==> src/rtl/hdmi_mode_ctrl.sv <==
// Video-mode change sequencer for the HDMI timing generator: blanks output, waits for a
// frame boundary, pulses the timing reset around the mode switch, then waits for timing to settle.
// Optional VSync watchdog enabled by defining HDMI_MODE_WDOG_EN.
module hdmi_mode_ctrl #(
  parameter logic DEFAULT_MODE  = 1'b0,
  parameter int   RST_CYCLES    = 16,
  parameter int   SETTLE_FRAMES = 2,
  parameter int   WDOG_CYCLES   = 3_000_000
) (
  input  logic       clk,
  input  logic       Rst,
  input  logic       Req_Valid,
  input  logic       Req_Mode,
  output logic       Req_Ready,
  input  logic       Timing_VSync,
  output logic       Video_Mode,
  output logic       Timing_Rst_n,
  output logic       Output_En,
  output logic       Done,
  output logic       Timeout,
  output logic [1:0] dbg_state_o
);

  localparam int HW = $clog2(RST_CYCLES) + 1;
  localparam int FW = $clog2(SETTLE_FRAMES) + 1;
  localparam logic [HW-1:0] HOLD_LAST = HW'(RST_CYCLES - 1);
  localparam logic [FW-1:0] FRM_LAST  = FW'(SETTLE_FRAMES - 1);

  typedef enum logic [1:0] {
    ST_IDLE    = 2'd0,
    ST_WAIT_VS = 2'd1,
    ST_HOLD    = 2'd2,
    ST_SETTLE  = 2'd3
  } state_t;

  state_t          state_q, state_d;
  logic            mode_q, mode_d;
  logic            pend_q, pend_d;
  logic            req_q, req_d;
  logic [HW-1:0]   hold_q, hold_d;
  logic [FW-1:0]   frm_q, frm_d;
  logic            vs_q;
  logic            rst_n_q, rst_n_d;
  logic            en_q, en_d;
  logic            ready_q, ready_d;
  logic            done_q, done_d;
  logic            vs_rise;
  logic            accept;
  logic            wdog_exp;

  // Handshake: a request transfers on any clk edge where Req_Valid && Req_Ready; Req_Ready
  // is high only in IDLE, and Req_Valid seen at any other time is dropped, not queued.
  assign vs_rise = Timing_VSync & ~vs_q;
  assign accept  = (state_q == ST_IDLE) & Req_Valid & ready_q;

`ifdef HDMI_MODE_WDOG_EN
  localparam logic [23:0] WDOG_LAST = 24'(WDOG_CYCLES - 1);
  logic [23:0] wdog_q, wdog_d;
  logic        timeout_q, timeout_d;

  assign wdog_exp = (wdog_q == WDOG_LAST) &&
                    ((state_q == ST_WAIT_VS) || (state_q == ST_SETTLE));

  always_comb begin
    wdog_d    = '0;
    timeout_d = timeout_q;
    if (((state_q == ST_WAIT_VS) || (state_q == ST_SETTLE)) &&
        (state_d == state_q) && !vs_rise)
      wdog_d = wdog_q + 24'd1;
    if (accept)
      timeout_d = 1'b0;
    else if (wdog_exp)
      timeout_d = 1'b1;
  end

  always_ff @(posedge clk or negedge Rst) begin
    if (!Rst) begin
      wdog_q    <= '0;
      timeout_q <= 1'b0;
    end else begin
      wdog_q    <= wdog_d;
      timeout_q <= timeout_d;
    end
  end

  assign Timeout = timeout_q;
`else
  logic unused_wdog;
  assign unused_wdog = (WDOG_CYCLES == 0);
  assign wdog_exp    = 1'b0;
  assign Timeout     = 1'b0;
`endif

  always_comb begin
    state_d = state_q;
    mode_d  = mode_q;
    pend_d  = pend_q;
    req_d   = req_q;
    hold_d  = hold_q;
    frm_d   = frm_q;
    done_d  = 1'b0;
    case (state_q)
      ST_IDLE: begin
        if (accept) begin
          if (Req_Mode == mode_q) begin
            done_d = 1'b1;
          end else begin
            pend_d  = Req_Mode;
            req_d   = 1'b1;
            state_d = ST_WAIT_VS;
          end
        end
      end
      ST_WAIT_VS: begin
        if (vs_rise || wdog_exp) begin
          state_d = ST_HOLD;
          mode_d  = pend_q;
          hold_d  = '0;
        end
      end
      ST_HOLD: begin
        if (hold_q == HOLD_LAST) begin
          state_d = ST_SETTLE;
          frm_d   = '0;
        end else begin
          hold_d = hold_q + 1'b1;
        end
      end
      ST_SETTLE: begin
        if ((vs_rise && (frm_q == FRM_LAST)) || wdog_exp) begin
          state_d = ST_IDLE;
          done_d  = req_q;
          req_d   = 1'b0;
        end else if (vs_rise) begin
          frm_d = frm_q + 1'b1;
        end
      end
      default: state_d = ST_HOLD;
    endcase
    // Outputs are registered from the next state so they line up with state_q.
    rst_n_d = (state_d != ST_HOLD);
    en_d    = (state_d == ST_IDLE);
    ready_d = (state_d == ST_IDLE);
  end

  always_ff @(posedge clk or negedge Rst) begin
    if (!Rst) begin
      state_q <= ST_HOLD;
      mode_q  <= DEFAULT_MODE;
      pend_q  <= DEFAULT_MODE;
      req_q   <= 1'b0;
      hold_q  <= '0;
      frm_q   <= '0;
      vs_q    <= 1'b0;
      rst_n_q <= 1'b0;
      en_q    <= 1'b0;
      ready_q <= 1'b0;
      done_q  <= 1'b0;
    end else begin
      state_q <= state_d;
      mode_q  <= mode_d;
      pend_q  <= pend_d;
      req_q   <= req_d;
      hold_q  <= hold_d;
      frm_q   <= frm_d;
      vs_q    <= Timing_VSync;
      rst_n_q <= rst_n_d;
      en_q    <= en_d;
      ready_q <= ready_d;
      done_q  <= done_d;
    end
  end

  assign Video_Mode   = mode_q;
  assign Timing_Rst_n = rst_n_q;
  assign Output_En    = en_q;
  assign Req_Ready    = ready_q;
  assign Done         = done_q;
  assign dbg_state_o  = state_q;

endmodule

==> config.mk <==
export PLATFORM = ihp-sg13g2
export DESIGN_NAME = hdmi_mode_ctrl
export DESIGN_NICKNAME = d
export VERILOG_FILES = /design/src/rtl/hdmi_mode_ctrl.sv
export SDC_FILE = /design/constraint.sdc
export NUM_CORES = 1
export LEC_CHECK = 0
export ABC_CLOCK_PERIOD_IN_PS = 900
export BUFFER_PORTS_ARGS = -buffer_cell sg13g2_buf_1
export CORE_AREA = 20 20 96 99
export DETAILED_ROUTE_END_ITERATION = 12
export DIE_AREA = 0 0 116 119
export GPL_TIMING_DRIVEN = 0
export PLACE_DENSITY_LB_ADDON = 0.12
export SETUP_SLACK_MARGIN = 0.02
export SYNTH_ARGS = -nofsm -noshare
export SYNTH_HDL_FRONTEND = slang
export SYNTH_SLANG_ARGS = --single-unit
==> constraint.sdc <==
create_clock -name clk -period 0.9 [get_ports clk]
set_clock_uncertainty 0.05 [all_clocks]
set_input_delay 0.09 -clock clk [delete_from_list [all_inputs] [get_ports clk]]
set_output_delay 0.09 -clock clk [all_outputs]
set_load 0.02 [all_outputs]
# Word-level counts from Yosys, hierarchy flattened
# Cells that the tools add are included.
totals:
  ff_bits: 16
  latchBits: 0
  ram_bits: 0
  romBits: 0
  out_inout_bits: 8
  word_cells: 64
  memories: 0
op_classes:
  add_sub_neg: 2
  multipliers: 0
  div: 0
  order_cmp: 0
  eq_ne: 15
  n_shift: 0
  n_mux: 21
  bitwise_logic: 5
  reduce_logical: 11
ops:
  columns: ["operator", "n"]
  rows:
  - ["2-bit != test, second input constant", 9]
  - ["2-bit two-way mux", 8]
  - ["5-bit two-way mux", 2]
  - ["5-bit case mux with 2 select lines", 1]
  - ["2-bit case mux with 4 select lines", 1]
  - ["4-bit AND reduction", 2]
  - ["1-bit two-way mux", 6]
  - ["3-bit AND reduction", 2]
  - ["2-bit nonzero test", 3]
  - ["5-bit by 1-bit adder with 5-bit output, second input constant", 1]
  - ["5-bit by 4-bit equality test with 1-bit output, second input constant", 1]
  - ["2-bit by 1-bit equality test with 1-bit output, second input constant", 2]
  - ["2-bit equality test, second input constant", 2]
  - ["2-bit logical NOT", 2]
  - ["1-bit case mux with 2 select lines", 2]
  - ["2-bit case mux with 2 select lines", 1]
  - ["1-bit AND", 3]
  - ["2-bit by 1-bit adder with 2-bit output, second input constant", 1]
  - ["1-bit inverter", 2]
  - ["2-bit AND reduction", 1]
  - ["1-bit equality test", 1]
  - ["1-bit logical AND", 1]

# Logic depth before layout (Yosys ltp)
# Gate-level depths: netlist of the first run.
logic_depth:
  depth_word: 6
  depth_mapped: 4

# Worst setup path before layout of the first run
# OpenSTA, ideal clock, no wires.
synth_timing:
  kind: "register -> register"
  startpoint: "register state_q[0], in the netlist dbg_state_o[0]"
  endpoint: "register frm_q[0]"
  setup_ns: 0.117
  t_arrival_ns: 0.798
  t_required_ns: 0.733
  path_slack_ns: -0.065
  stages_incl_launch_ff: 5
  synth_period_minus_slack_ns: 0.965
  path_cell_list: "dfrbpq_1 -> nand3b_1 -> nor2_1 -> mux2_1 -> and2_1"
synth_via:
  elab_chain_cells: 3
  word_cells_on_any_way: 8
  classes_between: "eq/ne (5); mux (1); reduce/logical (2)"
synth_rtl:
  columns: ["element", "line_no", "text"]
  rows:
  - ["start, declared", "36", "state_t state_q, state_d;"]
  - ["start signal, assigned", "160", "state_q <= state_d;"]
  - ["2-bit equality test", "102", "case (state_q)"]
  - ["2-bit != test (no line) / 2-bit nonzero test (equally long branches)", null, null]
  - ["4-bit AND reduction (no line)", null, null]
  - ["end signal, assigned", "165", "frm_q <= frm_d;"]
  - ["end, declared", "41", "logic [FW-1:0] frm_q, frm_d;"]
# Several ways; a longest one is shown, not always the timed one.
# A chain may end at the register's enable or synchronous reset.

# Worst setup path in the final report of the first run
layout_timing:
  startpoint: "register state_q[1], in the netlist dbg_state_o[1]"
  endpoint: "register ready_q, in the netlist Req_Ready"
layout_via:
  elab_chain_cells: 6
  word_cells_on_any_way: 13
  classes_between: "eq/ne (3); mux (6); bitwise (2); reduce/logical (2)"
layout_rtl:
  columns: ["element", "line_no", "text"]
  rows:
  - ["2-bit logical NOT", "54, 102", null]
  - ["1-bit AND (2 in a row)", "54", "assign accept = (state_q == ST_IDLE) & Req_Valid & ready_q;"]
  - ["2-bit two-way mux", "104", "if (accept) begin"]
  - ["2-bit case mux with 4 select lines *", "102", null]
  - ["2-bit logical NOT *", null, null]
  - ["named net en_d", "44", "logic en_q, en_d;"]
  - ["end signal, assigned", "169", "ready_q <= ready_d;"]
  - ["end, declared", "45", "logic ready_q, ready_d;"]
# The timed path passes the listed nets; every way through them passes the cells marked *.

==> results of run 1 <==
per-layer routing:
| metal | wire length, µm | global-route usage | vias up |
|---|---|---|---|
| Metal1 | - | - | 354 |
| Metal2 | 1210 | 0.0647 | 268 |
| Metal4 | 5 | 0 | 0 |
| Metal5 | 0 | 0 | - |
| Metal3 | 1270 | 0.0484 | 2 |
power breakdown:
part / internal [µW] / switching (µW)
clock: 241 / 177
sequential: 1290 / 132
combinational: 427 / 412
total: 1950 / 722
per-stage QoR:
| stage | hold WS (ps) | cells | TNS, ps | setup WS, ps | util |
|---|---|---|---|---|---|
| after detailed placement | 157 | 95 | -1340 | -194 | 0.261 |
| final | 37.0 | 117 | -14.1 | -14.1 | 0.306 |
| after floorplan | 72.2 | 81 | 0 | 7.58 | - |
| after global routing | 28.3 | 117 | -344 | -63.8 | 0.306 |
| after CTS | 35.6 | 114 | -75.1 | -34.0 | 0.301 |
| after global placement | 151 | 92 | -662 | -136 | 0.257 |
repair_timing:
item / in CTS / in global routing
hold buffers: 1 / 0
hold endpoints to repair: 1 / 0
resized for setup: 6 / 5
pin swaps: 8 / 10
setup buffers: 11 / 6
setup endpoints to repair: 15 / 14
cells in the mapped netlist, types with 2 or more instances:
library cell | number | area share
nand3_1 | 3 | 0.020
xor2_1 | 2 | 0.021
nand2b_1 | 3 | 0.020
nand4_1 | 2 | 0.016
dfrbpq_1 | 16 | 0.56
or2_1 | 3 | 0.020
inv_1 | 5 | 0.020
o21ai_1 | 8 | 0.052
buf_1 | 2 | 0.010
nand3b_1 | 2 | 0.018
nand2_1 | 9 | 0.047
and2_1 | 4 | 0.026
nor2b_1 | 4 | 0.026
nor2_1 | 2 | 0.010
a21oi_1 | 4 | 0.026
a22oi_1 | 3 | 0.023
flip-flops by register name, summed over array words and instances, names as in the netlist:
name	cells
Video_Mode	1
pend_q	1
Req_Ready	1
frm_q	2
dbg_state_o	2
vs_q	1
Done	1
Timing_Rst_n	1
hold_q	5
req_q	1
area by class of cell:
cell class              instances  share of cell area
plain buffers                   2             0.00828
clock buffers                   8              0.0538
tie cells                       1             0.00414
repair buffers                 28               0.136
flip-flops and latches         16               0.450
multi-input cells              57               0.332
inverters                       5              0.0155
final timing paths:
check / endpoint / slack [ps] / depth (start not counted)
min in group asynchronous: hold_q[4] / 290 / 2
worst min register to register: Done / 240 / 2
max in group asynchronous: Done / 480 / 2
worst max register to register: Req_Ready / -10 / 5
worst max-delay path: Req_Ready / -10 / 5
worst min-delay path: pend_q / 40 / 3
cells by family (layout without fill, tap and decap cells):
group           Yosys count  count (layout)  share of synthesized area
compound gates           16              16                      0.111
flops                    16              16                      0.563
buf+inv                   7              43                     0.0300
xor+xnor                  3               3                     0.0313
simple gates             37              37                      0.247
other cells               1               1                    0.00521
mux                       1               1                     0.0130
worst max-delay path: cells and delay by family (launching register included):
| family | cells | cell delay, ps |
|---|---|---|
| DFF | 1 | 210 |
| and+or+nand+nor | 4 | 460 |
| buffers and inverters | 1 | 80 |
==> run_results.csv, run 1 <==
group,metric,value,unit
outcome,status,"complete, but fails checks",
outcome,violations,"negative setup slack",
clock_tree,cts_htree_levels,2,
critical_path,worstPathArrival,940,ps
cells_and_area,fill_cells,413,
logic_synthesis,synth_cell_types,25,
sta,rsz0062_at_grt,"true",
critical_path,crit_start,"dbg_state_o[1]",
sta,final_max_slew_viol_count,0,
drt,drc_errors,0,
sta,drv_fanout,0,
grt,grt_pass1_wl,3900,µm
clock_tree,clock_sinks,16,
critical_path,crit_type,"reg2reg",
critical_path,rr_startpoint,"dbg_state_o[1]",
grt,grt_max_degree,9,
critical_path,path_cells,"buf_1, nand2b_1, nor3_2, or2_1, and2_1",
sta,fin_crit_sh,1.02,
cells_and_area,syn_to_final_growth,25.8,%
floorplanning,tap_cells,0,
clock_tree,cts_tree,"built",
grt,grt_pass1_vias,663,
cells_and_area,final_common_cell,"buf_1",
cells_and_area,postLayoutCellArea,1750,µm²
power_and_ir_drop,power.leakage,0.251,µW
sta,worst_pin_slew,236,ps
sta,timing.slew.headroom,0.906,
logic_synthesis,ys_ff_latch,16,
logic_synthesis,netlist_area,1390,µm²
critical_path,required,920,ps
sta,setup_viol,1,
grt,antenna_found_initial,0,
clock_tree,clockBufferDepth,2,
floorplanning,io_pins,13,
cells_and_area,seqCellArea,789,µm²
cells_and_area,layout-drive-gt1-share,0.171,
critical_path,cp_slowest_cell,"dfrbpq_2",
grt,grt-ovfl-total,0,
floorplanning,core,5730,µm²
drt,vias,624,
place,place.gp.congestion,0.513,
logic_synthesis,syn_avg_cell_area,17.2,µm²
clock_tree,cts.clk_slew.worst_paths,40,ps
floorplanning,start_util,0.243,
logic_synthesis,synth-main-ff-cell,"dfrbpq_1",
drt,drt-initial-drc-count,20,
drt,ant_nets,0,
drt,routedWlPerCell,21.3,µm
critical_path,cp-start-kind,"flip-flop",
logic_synthesis,syn_inst,81,
clock_tree,numCtsBuffers,5,
critical_path,critPathMaxStageDelay,210,ps
place,placed_area,1500,µm²
logic_synthesis,yosys_warnings,1,
cells_and_area,multi_input_area,582,µm²
drt,first_pass_iters,3,
run,cap_violations,0,
power_and_ir_drop,power,2680,µW
hold_path,min_path_type,"in2reg",
logic_synthesis,ys_seq_area_frac,0.563,
place,port_buffers,11,
floorplanning,die_height,119,µm
floorplanning,die_width,116,µm
floorplanning,die_area,13800,µm²
drt,via_per_inst,5.33,
cells_and_area,nets,121,
grt,grt.total_usage,0.0278,
sta,fin_ws,-14.1,ps
drt,wl,2490,µm
logic_synthesis,syn-num-nets,86,
critical_path,end_kind,"flip-flop",
hold_path,hp-start,"Req_Mode",
sta,period_needed,914,ps
cells_and_area,layout_common_cells,"buf_1, dfrbpq_1, o21ai_1, nand2_1, buf_4",
critical_path,crit_fanout,7,
sta,final_hold_viol_count,0,
sta,max_freq,1.09,GHz
clock_tree,root_buffer,"buf_4",
place,dp_hpwl,1750,µm
power_and_ir_drop,powerDensity,1530,nW/µm²
floorplanning,num_rows,20,
clock_tree,clock_latency,190,ps
cells_and_area,antenna_cells,0,
power_and_ir_drop,peakVddDrop,0.00467,V
No activity file was read; power rests on OpenSTA's default activity.
==> run 2, diff against run 1 <==
--- a/config.mk
+++ b/config.mk
@@ -7,9 +7,9 @@
 export LEC_CHECK = 0
 export ABC_CLOCK_PERIOD_IN_PS = 900
 export BUFFER_PORTS_ARGS = -buffer_cell sg13g2_buf_1
-export CORE_AREA = 20 20 96 99
+export CORE_AREA = 20 20 83 86
 export DETAILED_ROUTE_END_ITERATION = 12
-export DIE_AREA = 0 0 116 119
+export DIE_AREA = 0 0 103 106
 export GPL_TIMING_DRIVEN = 0
 export PLACE_DENSITY_LB_ADDON = 0.12
 export SETUP_SLACK_MARGIN = 0.02
==> run_results.csv, run 2 (same netlist as run 1, synthesis figures left out) <==
group,metric,value,unit
outcome,status,"complete, but fails checks",
outcome,violations,"negative setup slack",
power_and_ir_drop,peakVddDrop,0.00502,V
grt,grt_pass1_wl,4080,µm
critical_path,crit_fanout,5,
critical_path,cp_num_buf_inv,0,
clock_tree,clockBufferDepth,2,
clock_tree,cts_tree,"built",
run,cap_violations,0,
floorplanning,die_area,10900,µm²
floorplanning,core,3770,µm²
place,port_buffers,11,
drt,drc_errors,0,
critical_path,cp_slowest_cell,"dfrbpq_2",
sta,drv_fanout,0,
grt,antenna_found_initial,0,
floorplanning,die_width,103,µm
sta,worst_pin_slew,230,ps
cells_and_area,fill_cells,233,
grt,grt-ovfl-total,0,
drt,first_pass_iters,4,
power_and_ir_drop,powerDensity,1480,nW/µm²
critical_path,required,920,ps
drt,wl,2590,µm
floorplanning,num_rows,16,
critical_path,critPathTopFamily,"simple AND/OR/NAND/NOR gates",
clock_tree,clock_sinks,16,
clock_tree,root_buffer,"buf_2",
critical_path,cp-start-kind,"flip-flop",
cells_and_area,nets,128,
critical_path,critPathMaxStageDelay,220,ps
cells_and_area,postLayoutCellArea,1770,µm²
critical_path,r2r_slack,-10,ps
critical_path,crit_start,"dbg_state_o[0]",
critical_path,crit_type,"reg2reg",
clock_tree,numCtsBuffers,5,
grt,grt_pass1_vias,677,
drt,vias,657,
sta,timing.slew.headroom,0.908,
floorplanning,start_util,0.369,
sta,final_hold_viol_count,0,
floorplanning,io_pins,13,
cells_and_area,final_common_cell,"buf_1",
hold_path,min_path_type,"in2async",
drt,ant_nets,0,
sta,period_needed,913,ps
clock_tree,cts.clk_slew.worst_paths,50,ps
cells_and_area,syn_to_final_growth,27.1,%
critical_path,rr_worst_depth,4,
sta,hold-worst-slack,34.5,ps
sta,final_max_slew_viol_count,0,
place,place_inst,95,
drt,drt-initial-drc-count,47,
clock_tree,cts_htree_levels,2,
floorplanning,tap_cells,0,
critical_path,reg2reg_to,"Req_Ready",
cells_and_area,regMostFlops,"hold_q",
sta,fin_ws,-13.0,ps
cells_and_area,final_cells,124,
floorplanning,die_height,106,µm
sta,setup_viol,5,
place,place.gp.congestion,0.484,
cells_and_area,largest_register_ffs,5,
cells_and_area,layout_common_cells,"buf_1, dfrbpq_1, o21ai_1, nand2_1",
drt,routedWlPerCell,20.9,µm
critical_path,rr_startpoint,"dbg_state_o[0]",
drt,via_per_inst,5.30,
sta,rsz0062_at_grt,"true",
critical_path,end_kind,"flip-flop",
cells_and_area,layout-drive-gt1-share,0.161,
place,placed_area,1500,µm²
critical_path,worstPathArrival,930,ps
power_and_ir_drop,power.leakage,0.131,µW
clock_tree,clock_latency,190,ps
place,dp_hpwl,1710,µm
critical_path,path_cells,"nand3b_1, nor3_2, or2_1, and2_1",
grt,grt_max_degree,9,
sta,fin_crit_sh,1.01,
grt,grt.total_usage,0.0365,
sta,max_freq,1.10,GHz
cells_and_area,antenna_cells,0,
-- run 2: changes by cell type in the layout (fill, tap and decap cells not counted), sizes merged --
| cell | previous run | this run |
|---|---|---|
| buf | 37 | 44 |
-- run 2: where the power goes --
| group | total (µW) | internal [µW] | switching, µW |
|---|---|---|---|
| Clock | 311 | 147 | 164 |
| Combinational | 905 | 449 | 455 |
| Sequential | 1410 | 1290 | 126 |
| Total | 2630 | 1880 | 745 |
-- run 2: metal layers --
layer,wire [µm],up-vias,GRT usage
Metal1,-,367,-
Metal3,1200,8,0.0625
Metal4,31,0,0
Metal5,0,-,0
Metal2,1360,282,0.0869
-- run 2: how the worst max path moves through the flow --
stage,endpoint,cells past startpoint
final,Req_Ready,4
after global placement,req_q,4
after floorplan,frm_q[0],4
after global routing,Req_Ready,4
after detailed placement,frm_q[1],5
after CTS,req_q,5
-- run 2: what timing repair did --
| action | 4_1_cts | 5_1_grt |
|---|---|---|
| setup buffers | 16 | 6 |
| hold buffers | 1 | 0 |
| endpoints found under the hold margin | 1 | 0 |
| endpoints found under the setup margin | 15 | 16 |
| pin swaps | 10 | 9 |
| resized for setup | 7 | 7 |
-- run 2: layout make-up --
class                           instances  area, µm²  area share
Timing Repair Buffer                   35        279       0.158
Inverter                                5       27.2      0.0154
Sequential cell                        16        791       0.447
Buffer                                  2       14.5     0.00820
Tie cell                                1       7.26     0.00410
Multi-Input combinational cell         57        584       0.330
Clock buffer                            8       67.1      0.0379
-- run 2: stage by stage --
| step | util | setup WS [ps] | TNS, ps | total power, µW |
|---|---|---|---|---|
| 2_1_floorplan | - | 7.58 | 0 | 1900 |
| 4_1_cts | 0.454 | -22.6 | -79.2 | 2560 |
| 6_report | 0.469 | -13.0 | -41.3 | 2630 |
| 3_3_place_gp | 0.391 | -107 | -509 | 2070 |
| 5_1_grt | 0.469 | -78.9 | -470 | 2780 |
| 3_5_place_dp | 0.397 | -176 | -1170 | 2100 |
==> run 3, diff against run 2 <==
--- a/config.mk
+++ b/config.mk
@@ -7,6 +7,8 @@
 export LEC_CHECK = 0
 export ABC_CLOCK_PERIOD_IN_PS = 900
 export BUFFER_PORTS_ARGS = -buffer_cell sg13g2_buf_1
+export CELL_PAD_IN_SITES_DETAIL_PLACEMENT = 1
+export CELL_PAD_IN_SITES_GLOBAL_PLACEMENT = 1
 export CORE_AREA = 20 20 83 86
 export DETAILED_ROUTE_END_ITERATION = 12
 export DIE_AREA = 0 0 103 106
==> run_results.csv, run 3 (same netlist as run 1, synthesis figures left out) <==
group,metric,value,unit
critical_path,end_kind,"flip-flop",
power_and_ir_drop,power.leakage,0.125,µW
place,place.gp.congestion,0.486,
cells_and_area,regMostFlops,"hold_q",
cells_and_area,seqCellArea,789,µm²
clock_tree,clockBufferDepth,2,
clock_tree,cts.clk_slew.worst_paths,60,ps
cells_and_area,fill_cells,276,
grt,grt.total_usage,0.0397,
place,port_buffers,11,
sta,max_freq,1.06,GHz
cells_and_area,layout_common_cells,"buf_1, dfrbpq_1, o21ai_1, nand2_1, buf_2",
sta,fin_crit_sh,1.05,
drt,drc_errors,0,
place,dp_slack,-175,ps
cells_and_area,antenna_cells,0,
outcome,violations,"negative setup slack",
drt,drt-initial-drc-count,39,
floorplanning,io_pins,13,
drt,routedWlPerCell,23.7,µm
clock_tree,numCtsBuffers,5,
hold_path,min_path_type,"in2async",
place,placed_area,1500,µm²
sta,setup_viol,4,
cells_and_area,finish.utilization,0.451,
cells_and_area,layout-drive-gt1-share,0.172,
critical_path,cp_slowest_cell,"dfrbpq_2",
drt,ant_nets,0,
cells_and_area,final_common_cell,"buf_1",
floorplanning,core,3770,µm²
critical_path,path_cells,"nand3b_1, buf_1, nor3_2, or2_1, and2_1",
floorplanning,tap_cells,0,
grt,grt-ovfl-total,0,
cells_and_area,postLayoutCellArea,1700,µm²
clock_tree,cts_htree_levels,2,
sta,final_hold_viol_count,0,
grt,grt_pass1_wl,4540,µm
clock_tree,clock_sinks,16,
clock_tree,clock_latency,190,ps
cells_and_area,largest_register_ffs,5,
sta,hold-worst-slack,28.2,ps
grt,grt_pass1_vias,752,
sta,period_needed,944,ps
grt,grt_max_degree,9,
cells_and_area,multi_input_area,575,µm²
cells_and_area,syn_to_final_growth,22.3,%
cells_and_area,nets,120,
sta,timing.slew.headroom,0.904,
place,dp_hpwl,1820,µm
critical_path,crit_fanout,6,
critical_path,crit_type,"reg2reg",
clock_tree,cts_tree,"built",
critical_path,cp-start-kind,"flip-flop",
power_and_ir_drop,powerDensity,1490,nW/µm²
critical_path,critPathMaxStageDelay,230,ps
sta,final_max_slew_viol_count,0,
critical_path,required,930,ps
grt,antenna_found_initial,0,
sta,fin_ws,-44.2,ps
floorplanning,start_util,0.369,
drt,wl,2750,µm
clock_tree,root_buffer,"buf_2",
outcome,status,"complete, but fails checks",
sta,worst_pin_slew,241,ps
power_and_ir_drop,peakVddDrop,0.00585,V
sta,rsz0062_at_grt,"true",
sta,drv_fanout,0,
floorplanning,die_area,10900,µm²
drt,via_per_inst,5.76,
floorplanning,num_rows,16,
drt,vias,668,
floorplanning,die_height,106,µm
floorplanning,die_width,103,µm
critical_path,worstPathArrival,970,ps
drt,first_pass_iters,4,
run,cap_violations,0,
==> run 3: report_power, final <==
group	total (µW)	switching, µW	internal, µW
logic	822	425	398
registers	1410	126	1280
clock network	316	168	147
total	2550	719	1830
==> run 3: per-stage QoR <==
step                      setup TNS, ps  std cells  power (µW)
after floorplan                       0         81        1900
after global placement             -578         92        2080
after detailed placement           -888         95        2110
after CTS                         -38.6        116        2530
after global routing               -566        116        2720
final                              -129        116        2550
==> run 3: per-layer routing <==
| layer | vias up | track usage | routed length [µm] |
|---|---|---|---|
| Metal5 | - | 0 | 0 |
| Metal1 | 350 | - | - |
| Metal4 | 0 | 0.00276 | 62 |
| Metal3 | 10 | 0.0642 | 1250 |
| Metal2 | 308 | 0.0970 | 1430 |
==> run 3: repair_timing <==
| item | in CTS | in global routing |
|---|---|---|
| endpoints found under the hold margin | 1 | 0 |
| hold buffers | 1 | 0 |
| setup endpoints to repair | 15 | 15 |
| pin swaps | 10 | 6 |
| gates cloned | 0 | 0 |
| gates resized for setup | 5 | 6 |
| setup buffers | 12 | 3 |
==> run 3: worst paths after layout <==
check	start	endpoint	slack (ps)	cells past startpoint
hold / removal	Rst	req_q	30	1
min in group clk	Req_Mode	pend_q	30	3
setup reg to reg	dbg_state_o[0]	Req_Ready	-40	5
hold reg to reg	req_q	Done	250	2
max in group asynchronous	Rst	Done	200	3
setup / recovery	dbg_state_o[0]	Req_Ready	-40	5
==> run 3: area by class of cell <==
type | instances | share of cell area
plain buffers | 2 | 0.00852
clock buffers | 8 | 0.0394
inverters | 5 | 0.0160
multi-input cells | 57 | 0.338
flip-flops and latches | 16 | 0.463
tie cells | 1 | 0.00426
repair buffers | 27 | 0.131
==> run 3: worst max-delay path, delay by kind of cell, from the launching register on <==
family                 cells  cell delay (ps)
DFF                        1              230
and+or+nand+nor            4              440
buffers and inverters      1              110
